==> src/rtl/alu_pipe.sv <==
`default_nettype none
// ============================================================================
//  Module   : alu_pipe
//  Purpose  : Registered ALU with status flags, valid/ready handshakes on both
//             sides and a multi-cycle shift-add multiplier. Single-cycle ops
//             complete with one cycle of latency. MUL takes WIDTH+1 cycles.
//  Ports    : clk, rst_n         - clock, async active-low reset
//             in_valid/in_ready  - upstream handshake (a, b, sel)
//             out_valid/out_ready- downstream handshake (c + flags)
//             c, zero, neg, ovf, carry - registered result and status flags
//  Revision : 1.0 - initial registered, handshaked release
// ============================================================================
module alu_pipe #(
    parameter int WIDTH = 8
) (
    input  logic             clk,
    input  logic             rst_n,
    input  logic             in_valid,
    output logic             in_ready,
    input  logic [WIDTH-1:0] a,
    input  logic [WIDTH-1:0] b,
    input  logic [3:0]       sel,
    output logic             out_valid,
    input  logic             out_ready,
    output logic [WIDTH-1:0] c,
    output logic             zero,
    output logic             neg,
    output logic             ovf,
    output logic             carry
);

    localparam int SHW = $clog2(WIDTH);
    localparam int MSB = WIDTH - 1;

    localparam logic [3:0] OP_AND = 4'b0000;
    localparam logic [3:0] OP_OR  = 4'b0001;
    localparam logic [3:0] OP_ADD = 4'b0010;
    localparam logic [3:0] OP_SRA = 4'b0011;
    localparam logic [3:0] OP_SRL = 4'b0100;
    localparam logic [3:0] OP_NOR = 4'b0101;
    localparam logic [3:0] OP_SUB = 4'b0110;
    localparam logic [3:0] OP_MUL = 4'b1000;
    localparam logic [3:0] OP_XOR = 4'b1001;
    localparam logic [3:0] OP_SLL = 4'b1011;
    localparam logic [3:0] OP_SLT = 4'b1100;

    localparam logic [0:0] S_IDLE = 1'b0;
    localparam logic [0:0] S_MUL  = 1'b1;

    localparam logic [SHW-1:0] CNT_LAST = SHW'(WIDTH - 1);
    localparam logic [SHW-1:0] CNT_ONE  = SHW'(1);

    logic [0:0]       state_q,     state_d;
    logic             out_valid_q, out_valid_d;
    logic [WIDTH-1:0] c_q,         c_d;
    logic             zero_q,      zero_d;
    logic             neg_q,       neg_d;
    logic             ovf_q,       ovf_d;
    logic             carry_q,     carry_d;
    logic [WIDTH-1:0] mcand_q,     mcand_d;
    logic [WIDTH-1:0] mplier_q,    mplier_d;
    logic [WIDTH-1:0] acc_q,       acc_d;
    logic [SHW-1:0]   count_q,     count_d;

    logic                    w_accept;
    logic [SHW-1:0]          w_shamt;
    logic [WIDTH:0]          w_sum;
    logic [WIDTH:0]          w_diff;
    logic signed [WIDTH-1:0] w_b_s;
    logic [WIDTH-1:0]        w_res;
    logic                    w_ovf;
    logic                    w_carry;
    logic [WIDTH-1:0]        w_acc_nxt;

    // Gating with rst_n keeps in_ready low while reset is held.
    assign in_ready = rst_n && (state_q == S_IDLE) && (!out_valid_q || out_ready);
    assign w_accept = in_valid && in_ready;

    // Single-cycle datapath
    always_comb begin
        w_shamt = a[SHW-1:0];
        w_sum   = {1'b0, a} + {1'b0, b};
        w_diff  = {1'b0, a} - {1'b0, b};
        w_b_s   = b;
        w_res   = '1;
        w_ovf   = 1'b0;
        w_carry = 1'b0;
        case (sel)
            OP_AND: w_res = a & b;
            OP_OR:  w_res = a | b;
            OP_ADD: begin
                w_res   = w_sum[WIDTH-1:0];
                w_ovf   = (a[MSB] == b[MSB]) && (w_sum[MSB] != a[MSB]);
                w_carry = w_sum[WIDTH];
            end
            OP_SRA: w_res = w_b_s >>> w_shamt;
            OP_SRL: w_res = b >> w_shamt;
            OP_NOR: w_res = ~(a | b);
            OP_SUB: begin
                w_res   = w_diff[WIDTH-1:0];
                w_ovf   = (a[MSB] != b[MSB]) && (w_diff[MSB] != a[MSB]);
                // No borrow out of the extended subtraction means a >= b unsigned.
                w_carry = !w_diff[WIDTH];
            end
            OP_XOR: w_res = a ^ b;
            OP_SLL: w_res = b << w_shamt;
            OP_SLT: w_res = ($signed(a) < $signed(b)) ? '1 : '0;
            default: w_res = '1;
        endcase
    end

    assign w_acc_nxt = mplier_q[0] ? (acc_q + mcand_q) : acc_q;

    // Next-state logic
    always_comb begin
        state_d     = state_q;
        out_valid_d = out_valid_q;
        c_d         = c_q;
        zero_d      = zero_q;
        neg_d       = neg_q;
        ovf_d       = ovf_q;
        carry_d     = carry_q;
        mcand_d     = mcand_q;
        mplier_d    = mplier_q;
        acc_d       = acc_q;
        count_d     = count_q;

        // Retire the current result; a same-edge accept below may re-assert.
        if (out_valid_q && out_ready) begin
            out_valid_d = 1'b0;
        end

        case (state_q)
            S_IDLE: begin
                if (w_accept) begin
                    if (sel == OP_MUL) begin
                        mcand_d  = a;
                        mplier_d = b;
                        acc_d    = '0;
                        count_d  = '0;
                        state_d  = S_MUL;
                    end else begin
                        c_d         = w_res;
                        zero_d      = (w_res == '0);
                        neg_d       = w_res[MSB];
                        ovf_d       = w_ovf;
                        carry_d     = w_carry;
                        out_valid_d = 1'b1;
                    end
                end
            end
            S_MUL: begin
                acc_d    = w_acc_nxt;
                mcand_d  = mcand_q << 1;
                mplier_d = mplier_q >> 1;
                count_d  = count_q + CNT_ONE;
                // The final iteration publishes its own sum on the same edge.
                if (count_q == CNT_LAST) begin
                    c_d         = w_acc_nxt;
                    zero_d      = (w_acc_nxt == '0);
                    neg_d       = w_acc_nxt[MSB];
                    ovf_d       = 1'b0;
                    carry_d     = 1'b0;
                    out_valid_d = 1'b1;
                    state_d     = S_IDLE;
                end
            end
            default: state_d = S_IDLE;
        endcase
    end

    always_ff @(posedge clk or negedge rst_n) begin
        if (!rst_n) begin
            state_q     <= S_IDLE;
            out_valid_q <= 1'b0;
            c_q         <= '0;
            zero_q      <= 1'b0;
            neg_q       <= 1'b0;
            ovf_q       <= 1'b0;
            carry_q     <= 1'b0;
            mcand_q     <= '0;
            mplier_q    <= '0;
            acc_q       <= '0;
            count_q     <= '0;
        end else begin
            state_q     <= state_d;
            out_valid_q <= out_valid_d;
            c_q         <= c_d;
            zero_q      <= zero_d;
            neg_q       <= neg_d;
            ovf_q       <= ovf_d;
            carry_q     <= carry_d;
            mcand_q     <= mcand_d;
            mplier_q    <= mplier_d;
            acc_q       <= acc_d;
            count_q     <= count_d;
        end
    end

    assign out_valid = out_valid_q;
    assign c         = c_q;
    assign zero      = zero_q;
    assign neg       = neg_q;
    assign ovf       = ovf_q;
    assign carry     = carry_q;

endmodule
`default_nettype wire

==> config.mk <==
export PLATFORM = ihp-sg13g2
export DESIGN_NAME = alu_pipe
export DESIGN_NICKNAME = d
export VERILOG_FILES = /design/src/rtl/alu_pipe.sv
export SDC_FILE = /design/constraint.sdc
export NUM_CORES = 1
export LEC_CHECK = 0
export ABC_AREA = 1
export BUFFER_PORTS_ARGS = -buffer_cell sg13g2_buf_2
export CAP_MARGIN = 20
export CORE_AREA = 18 18 128 131
export DETAILED_ROUTE_END_ITERATION = 7
export DIE_AREA = 0 0 146 149
export MAX_ROUTING_LAYER = Metal4
export PLACE_DENSITY = 0.74
export SLEW_MARGIN = 20
export SYNTH_ARGS = -nofsm -noshare
export SYNTH_HDL_FRONTEND = slang
export SYNTH_SLANG_ARGS = --single-unit
==> constraint.sdc <==
create_clock -name clk -period 3.1 [get_ports clk]
set_input_delay 0.62 -clock clk [delete_from_list [all_inputs] [get_ports clk]]
set_output_delay 0.62 -clock clk [all_outputs]
set_load 0.005 [all_outputs]
==> impl_metrics.json, run 1 <==
{
  "finalMaxSlewViolations": 0,
  "antenna_left": 0,
  "root_buffer": "buf_4",
  "synthXorXnorAreaFrac_pct": 3.59,
  "fp.coreArea_um2": 12000,
  "power_leakage_nw": 346,
  "synth_top_area_share_pct": 30.3,
  "ctsHoldBuffers": 0,
  "cts_sinks": 40,
  "seqCellArea_um2": 1960,
  "hold_depth": 2,
  "synthToLayoutAreaGrowth_pct": 5.81,
  "synthCells": 550,
  "synth_compound_area_share_pct": 18.1,
  "maxSlewHeadroom_pct": 84.1,
  "max_cap_viol_count": 0,
  "drc": 0,
  "cp-end-kind": "flip-flop",
  "metal3_usage_pct": 12.4,
  "synthMuxAreaShare_pct": 0.281,
  "synth_comb_area_leader": "simple AND/OR/NAND/NOR gates",
  "viasPerCell": 6.39,
  "grt_pass1_wl_um": 22800,
  "yosys.cell_count.top_type": "nand2_1",
  "grt_antenna_before_repair": 0,
  "min_period_ns": 2.10,
  "reg2reg_to": "c[7]$_DFFE_PN0P_",
  "path_class": "in -> reg",
  "cts_setup_buffers": 0,
  "h-tree-depth": 3,
  "hp-start": "c[1]$_DFFE_PN0P_",
  "gr-total-overflow": 0,
  "final-hold-violation-count": 0,
  "rsz0062_at_grt": "false",
  "clock_path_buffers": 2,
  "clk_latency_ns": 0.23,
  "grt_pass1_vias": 3732,
  "fmax_ghz": 0.477,
  "final.fill_count": 726,
  "ys_types": 35,
  "ys_ff_latch": 40,
  "place.gp.congestion": 0.608,
  "setup_viol": 0,
  "numCtsBuffers": 9,
  "ios": 38,
  "drt_iter0_markers": 294,
  "stdcell_count": 600,
  "multi_input_area_um2": 3760,
  "metal2_usage_pct": 25.8,
  "ir_worst_vdd_v": 0.00475,
  "die_w_um": 146,
  "syn_area_um2": 6460,
  "wl_um": 14500,
  "layout-drive-gt1-share_pct": 13.7,
  "crit_required_ns": 3.21,
  "power_density_nw_per_um2": 309,
  "rr_startpoint": "mcand_q[0]$_DFFE_PN0P_",
  "rows": 29,
  "synth_largest_area_cell": "dfrbpq_1",
  "synth_common_cells": "108 x nand2_1, 70 x inv_1, 61 x nor2_1",
  "hpwl_um": 12100,
  "worstHoldPathType": "reg -> reg",
  "metal4_usage_pct": 0.350,
  "dieArea_um2": 21800,
  "rrSetupSlack_ns": 1.38,
  "ys_dominant_reg_cell": "dfrbpq_1",
  "port_buffers": 37,
  "arrival_ns": 2.21,
  "dp.cells": 591,
  "routedWlPerCell_um": 24.2,
  "synthesis.nets": 574,
  "r2r.worst_path.cells": 18,
  "fanout_violations": 0,
  "cts_tree": "built",
  "yosys.area_share.simple_pct": 36.2,
  "grt.busiest_layer": "Metal2",
  "hold_end": "c[1]$_DFFE_PN0P_",
  "tap_cells": 0,
  "track_usage_pct": 12.8,
  "period_share_pct": 67.7,
  "grt_max_degree": 9,
  "status": "finished, final reports clean",
  "vias": 3834,
  "initial_core_util_pct": 53.9,
  "synthTopCellsByArea": "dfrbpq_1 30%, nand2_1 12%, nor2_1 6.8%",
  "clock_skew_ns": 0.00503,
  "clk_pin_slew_ns": 0.04,
  "cts_resized": 0,
  "yosysSeqAreaShare_pct": 30.3,
  "cp-startpoint": "a[0]",
  "critPathLaunchType": "primary input",
  "worstMarginPinSlew_ns": 0.397,
  "die_h_um": 149,
  "synth_area_per_cell_um2": 11.8,
  "finish.net_count": 626,
  "timing.setup.tns_ns": 0,
  "crit_path_max_fanout": 6,
  "synth.yosys.warnings": 1,
  "drtPass1Iterations": 5,
  "diodes": 0
}
==> worst max-delay path, cell delays in order <==
cell,delay (ns)
buf_2,0.08
buf_1,0.19
nand2_1,0.12
inv_2,0.09
a21oi_2,0.09
a21oi_2,0.08
nand2_1,0.09
nand2_2,0.06
nand2_2,0.07
nand2b_1,0.06
nand3_1,0.14
a21oi_1,0.11
nand2_1,0.10
nor2_1,0.09
nand3_1,0.09
nand2_1,0.05
nand2_2,0.05
nand2_2,0.03
==> placed cells by master (no fill, tap or decap), types with 2 or more instances in the layout <==
cell      instances
o21ai_1          47
xnor2_1          11
buf_1            24
inv_1            70
buf_2            37
nand2_2          21
a21o_1            5
xor2_1            5
nor2_1           61
a221oi_1         17
a21oi_1          34
dfrbpq_1         40
nand3_1          41
nor3_1            8
inv_2             2
buf_4             9
nand2_1         108
and2_1            3
nand2b_1         15
nand4_1           7
nor2b_1           8
a21oi_2           2
nor2_2            6
inv_8             2
a22oi_1           9
==> logic make-up after synthesis <==
family,count (synthesis)
AO/OA/AOI/OAI,114
XOR/XNOR,16
buffers and inverters,96
flip-flops,40
multiplexers,1
AND/OR/NAND/NOR,283
==> state kept, by name, summed over array words and instances, names as in the netlist <==
name and cells:
acc_q 8, c 8, mcand_q 8, mplier_q 8, count_q 3, carry 1, out_valid 1, ovf 1
state_q 1, zero 1
==> worst max path at each step <==
stage,end,slack (ns),cells past startpoint
floorplan,zero$_DFFE_PN0P_,1.19,18
global placement,zero$_DFFE_PN0P_,0.85,17
detailed placement,zero$_DFFE_PN0P_,0.81,24
CTS,zero$_DFFE_PN0P_,1.05,24
global route,zero$_DFFE_PN0P_,0.86,18
finish,zero$_DFFE_PN0P_,1.00,18
==> report_power, final <==
group	internal (mW)	total, mW	switching (mW)
Sequential	0.986	1.08	0.0958
Clock	0.106	0.217	0.111
Combinational	0.330	0.814	0.484
==> stage by stage <==
stage                     power, mW  hold slack [ns]  instance area, µm²  setup slack (ns)  util [%]
after detailed placement       1.90            0.287                6710             0.810      55.9
after global placement         1.87            0.280                6710             0.847      55.9
after CTS                      2.12            0.299                6840              1.05      57.0
after global routing           2.26            0.317                6840             0.862      57.0
after floorplan                1.66            0.269                6460              1.19         -
final                          2.11            0.297                6840              1.00      57.0
==> cell type report <==
class	count	area share, %
inverter	76	6.98
multi-input combinational	414	55.0
clock buffer	9	1.91
timing repair buffer	61	7.45
sequential	40	28.6
==> per-layer routing <==
| layer | part of all wire [%] | wire (µm) |
|---|---|---|
| Metal2 | 53 | 7710 |
| Metal3 | 39 | 5670 |
| Metal4 | 7.8 | 1130 |
| Metal5 | 0 | 0 |
(Power assumes the default switching activity.)
==> inputs of run 2 (changes only) <==
Settings changed: PLACE_DENSITY 0.74 to 0.77.
Clock period 3.1 ns to 1.9 ns, I/O delays scaled along.
==> run 2 against run 1 <==
Against the previous run:
- die area is the same
- cell count grew 5.5%
- register-to-register slack lost 1.2 ns
- setup slack lost 0.82 ns
- design area grew 3.8%
- largest cell class unchanged
- sequential cell count is the same
- highest routed layer unchanged
- wire length grew 3.0%
- first-iteration DRC count grew 27%
==> impl_metrics.json, run 2 (synthesis results as in run 1) <==
{
  "endpoint": "zero$_DFFE_PN0P_",
  "slowest_delay_ns": 0.14,
  "wl_metal3_um": 5910,
  "layout-drive-gt1-share_pct": 13.3,
  "final_cell_mix": "108 x nand2_1, 70 x inv_1, 61 x nor2_1",
  "clock_path_buffers": 2,
  "place.gp.congestion": 0.608,
  "crit_required_ns": 2.01,
  "numCtsBuffers": 9,
  "antenna_left": 0,
  "mostFrequentLayoutCell": "nand2_1",
  "rows": 29,
  "diodes": 0,
  "fanout_violations": 0,
  "rrSetupSlack_ns": 0.21,
  "power_leakage_nw": 331,
  "cp_slowest_cell": "nand3_1",
  "worstMarginPinSlew_ns": 0.324,
  "h-tree-depth": 3,
  "final-hold-violation-count": 0,
  "dpl_cell_area_um2": 6970,
  "status": "finished, final reports clean",
  "critPathLaunchType": "primary input",
  "cp-end-kind": "flip-flop",
  "total_power_mw": 3.49,
  "worstHoldPathType": "reg -> reg",
  "drtPass1Iterations": 4,
  "min_period_ns": 1.72,
  "grt_pass1_wl_um": 24100,
  "die_w_um": 146,
  "finish.net_count": 659,
  "finalMaxSlewViolations": 0,
  "rr_startpoint": "mcand_q[0]$_DFFE_PN0P_",
  "port_buffers": 37,
  "cts_resized": 0,
  "fin_area_um2": 7100,
  "ios": 38,
  "track_usage_pct": 13.5,
  "routedWlPerCell_um": 23.6,
  "timing.setup.tns_ns": 0,
  "setup_viol": 0,
  "cts_setup_buffers": 0,
  "vias": 4019,
  "grt_pass1_vias": 3885,
  "path_class": "in -> reg",
  "arrival_ns": 1.83,
  "clk_latency_ns": 0.23,
  "ir_worst_vdd_v": 0.00776,
  "cp-startpoint": "b[0]",
  "fp.coreArea_um2": 12000,
  "hpwl_um": 12500,
  "dp.cells": 624,
  "reg2reg_to": "c[7]$_DFFE_PN0P_",
  "period_share_pct": 90.7,
  "grt_antenna_before_repair": 0,
  "drc": 0,
  "initial_core_util_pct": 53.9,
  "rsz0062_at_grt": "false",
  "cts_tree": "built",
  "clock_skew_ns": 0.00867,
  "gr-total-overflow": 0,
  "die_h_um": 149,
  "wl_um": 14900,
  "clk_pin_slew_ns": 0.04,
  "fmax_ghz": 0.581,
  "viasPerCell": 6.35,
  "crit_chain": "buf_2 -> nand2_1 -> inv_2 -> a21oi_2 -> a21oi_2 -> nand2_1 -> nand2_2 -> nand2_2 -> nand2b_1 -> nand3_1 -> nand2_2 -> nand2_1 -> nand3_1 -> nand2_1 -> nor2_2 -> nand3_1 -> nand2_1 -> nand2_2 -> nand2_2",
  "tap_cells": 0,
  "power_density_nw_per_um2": 492,
  "drt-metal2-wl_um": 7770,
  "cts_sinks": 40,
  "routed-wl-metal4_um": 1260,
  "maxSlewHeadroom_pct": 87.1,
  "stdcell_count": 633,
  "grt_max_degree": 9,
  "root_buffer": "buf_4",
  "crit_path_max_fanout": 6,
  "r2r.worst_path.cells": 18,
  "worst_hold_slack_ns": 0.293,
  "drt_iter0_markers": 373,
  "dieArea_um2": 21800,
  "ctsHoldBuffers": 0,
  "max_cap_viol_count": 0,
  "synthToLayoutAreaGrowth_pct": 9.80
}
-- run 2: per-stage QoR --
stage	util [%]	setup slack, ns
floorplan	-	0.234
global placement	58.1	0.0259
detailed placement	58.1	-0.0296
CTS	59.2	0.202
global route	59.2	0.00644
finish	59.2	0.178
-- run 2: critical path, delay by kind of cell --
kind | cells | cell delay, ns
compound gates | 2 | 0.17
buf+inv | 2 | 0.19
simple gates | 15 | 1.10
-- run 2: routing by layer --
metal	GRT usage [%]	share of wire, %	up-vias
Metal5	-	0	-
Metal4	0.635	8.4	0
Metal3	13.2	40	207
Metal2	26.8	52	1807
Metal1	-	-	2005
-- run 2: power by group --
group	total [mW]	switching [mW]	internal (mW)
Sequential	1.77	0.163	1.61
Clock	0.363	0.190	0.174
Combinational	1.35	0.798	0.556
Total	3.49	1.15	2.34
-- run 2: layout make-up --
class	instances	area [µm²]
Multi-Input combinational cell	414	3760
Inverter	76	477
Timing Repair Buffer	94	767
Sequential cell	40	1960
Clock buffer	9	131
Fill cell	726	4900
-- run 2: how the worst min path moves through the flow --
| stage | depth (start not counted) | start | slack (ns) | to |
|---|---|---|---|---|
| 2_1_floorplan | 2 | mplier_q[7]$_DFFE_PN0P_ | 0.27 | mplier_q[7]$_DFFE_PN0P_ |
| 3_3_place_gp | 2 | ovf$_DFFE_PN0P_ | 0.28 | ovf$_DFFE_PN0P_ |
| 3_5_place_dp | 2 | mplier_q[7]$_DFFE_PN0P_ | 0.28 | mplier_q[7]$_DFFE_PN0P_ |
| 4_1_cts | 2 | ovf$_DFFE_PN0P_ | 0.30 | ovf$_DFFE_PN0P_ |
| 5_1_grt | 2 | carry$_DFFE_PN0P_ | 0.31 | carry$_DFFE_PN0P_ |
| 6_report | 2 | carry$_DFFE_PN0P_ | 0.29 | carry$_DFFE_PN0P_ |
==> inputs of run 3 (changes only) <==
Settings changed: GPL_TIMING_DRIVEN from default to 0, SLEW_MARGIN 20 to default.
==> run 3 against run 2 <==
Against the previous run:
- total power up 2.1%
- design area up 0.28%
- non-clock buffer count down 18
- clock skew down 0.0011 ns
- core utilization up 0.17 points
- register-to-register slack about the same
- wire length up 0.68%
- sequential cell count unchanged
- sequential share of layout area about the same
- critical path depth up 3
- maximum frequency down 3.7%
- first-iteration DRC count down 19%
- highest routed layer unchanged
==> impl_metrics.json, run 3 (synthesis results as in run 1) <==
{
  "arrival_ns": 1.90,
  "ios": 38,
  "drc": 0,
  "fanout_violations": 0,
  "grt_max_degree": 9,
  "total_power_mw": 3.56,
  "root_buffer": "buf_4",
  "cp_slowest_cell": "nand3_1",
  "diodes": 0,
  "rsz0062_at_grt": "true",
  "hpwl_um": 12300,
  "final-hold-violation-count": 0,
  "hold_end": "ovf$_DFFE_PN0P_",
  "worstMarginPinSlew_ns": 0.340,
  "fp.coreArea_um2": 12000,
  "numCtsBuffers": 9,
  "dieArea_um2": 21800,
  "hp-start": "ovf$_DFFE_PN0P_",
  "wl_um": 15000,
  "die_h_um": 149,
  "dpl_cell_area_um2": 6910,
  "setup_viol": 0,
  "gr-total-overflow": 0,
  "viasPerCell": 6.44,
  "fmax_ghz": 0.559,
  "final_cell_mix": "106 x nand2_1, 68 x inv_1, 58 x nor2_1",
  "crit_required_ns": 2.01,
  "finalMaxSlewViolations": 0,
  "routed-wl-metal4_um": 1130,
  "seqCellArea_um2": 1960,
  "final.fill_count": 706,
  "multi_input_area_um2": 3780,
  "crit_top_cell": "nand2_2",
  "maxSlewHeadroom_pct": 86.4,
  "min_period_ns": 1.79,
  "hold_depth": 2,
  "grt_antenna_before_repair": 0,
  "initial_core_util_pct": 53.9,
  "vias": 3961,
  "clock_skew_ns": 0.00754,
  "cts_sinks": 40,
  "wl_metal3_um": 6070,
  "critPathLaunchType": "primary input",
  "status": "finished, final reports clean",
  "cp_top_family": "simple AND/OR/NAND/NOR gates",
  "power_density_nw_per_um2": 501,
  "clk_pin_slew_ns": 0.05,
  "rows": 29,
  "dp_slack_ns": -0.362,
  "r2r.worst_path.cells": 12,
  "routedWlPerCell_um": 24.5,
  "cts_tree": "built",
  "top_layer": "Metal4",
  "mostFrequentLayoutCell": "nand2_1",
  "clk_latency_ns": 0.23,
  "drtPass1Iterations": 4,
  "track_usage_pct": 13.5,
  "max_cap_viol_count": 0,
  "dp.cells": 604,
  "ctsHoldBuffers": 0,
  "clock_path_buffers": 2,
  "layout-drive-gt1-share_pct": 16.6,
  "worst-path-buf-inv": 3,
  "drt-metal2-wl_um": 7850,
  "reg2reg_to": "mplier_q[5]$_DFFE_PN0P_",
  "crit_chain": "buf_16 -> buf_4 -> nand2_2 -> nand2_2 -> nand3_1 -> nand2_2 -> nand2_2 -> nand2_2 -> nand2_2 -> nand2_2 -> nand2_2 -> nand2_2 -> nand2_2 -> nand2_2 -> nand2_2 -> nand2_2 -> inv_4 -> nor2_2 -> nand3_1 -> nand2_1 -> nand2_2 -> nand2_2",
  "ir_worst_vdd_v": 0.00915,
  "stdcell_count": 615,
  "layout_setup_ws_ns": 0.111,
  "timing.setup.tns_ns": 0,
  "rrSetupSlack_ns": 0.20,
  "tap_cells": 0,
  "power_leakage_nw": 336,
  "cp-end-kind": "flip-flop",
  "worstHoldPathType": "reg -> reg",
  "crit_path_max_fanout": 8,
  "h-tree-depth": 3,
  "period_share_pct": 94.2,
  "drt_iter0_markers": 303,
  "fin_area_um2": 7120,
  "slowest_delay_ns": 0.16,
  "place.gp.congestion": 0.603,
  "path_class": "in -> reg",
  "grt_pass1_vias": 3836,
  "synthToLayoutAreaGrowth_pct": 10.1,
  "finish.net_count": 641,
  "port_buffers": 32,
  "antenna_left": 0,
  "grt_pass1_wl_um": 23900,
  "rr_startpoint": "state_q$_DFF_PN0_",
  "die_w_um": 146
}
[run 3: changes by cell type in the layout (fill, tap and decap cells not counted), moves of 3 or more]
| cell | delta |
|---|---|
| nor2_2 | +3 |
| buf_4 | +4 |
| buf_1 | -27 |
| nor2_1 | -3 |
[run 3: worst reg2reg max path, stage delays in order, from the launching register on]
cell      delay, ns
dfrbpq_1       0.17
buf_1          0.08
buf_2          0.13
nor3_1         0.15
nand2_1        0.09
nor2b_1        0.06
buf_2          0.13
nor2_1         0.05
buf_1          0.09
buf_1          0.15
buf_1          0.13
buf_1          0.16
a221oi_1       0.15
[run 3: worst max-delay path by stage]
stage               depth (start not counted)  slack (ns)  start                      end
floorplan                                  18        0.23   a[1]         zero$_DFFE_PN0P_
CTS                                        14        0.03  rst_n  mplier_q[5]$_DFFE_PN0P_
finish                                     22        0.11   a[2]         zero$_DFFE_PN0P_
detailed placement                         14       -0.36  rst_n  mplier_q[5]$_DFFE_PN0P_
global placement                           11       -0.23  rst_n   mcand_q[2]$_DFFE_PN0P_
global route                               17      -0.002   a[0]         zero$_DFFE_PN0P_
[run 3: routing by layer]
layer	vias to the layer above	track usage (%)
Metal5	-	-
Metal1	1965	-
Metal3	183	13.1
Metal2	1813	27.4
Metal4	0	0
[run 3: layout make-up]
cell class	instances	share of cell area, %
Clock buffer	9	1.84
Timing Repair Buffer	56	6.96
Inverter	76	6.76
Sequential cell	40	27.6
Multi-Input combinational cell	414	53.1
Buffer	20	3.75
[run 3: metrics by stage]
stage	utilization, %	hold slack, ns
floorplan	-	0.269
detailed placement	57.6	0.281
global placement	56.3	0.279
CTS	58.8	0.294
global route	59.3	0.304
finish	59.3	0.291
[run 3: what timing repair did]
item	in CTS	in global routing
pin swaps	0	6
setup buffers	0	3
gates resized for setup	4	15
setup endpoints to repair	10	17
[run 3: where the power goes]
group / total [mW] / internal [mW] / switching, mW
sequential: 1.76 / 1.61 / 0.147
clock: 0.359 / 0.174 / 0.185
combinational: 1.45 / 0.586 / 0.860
total: 3.56 / 2.37 / 1.19
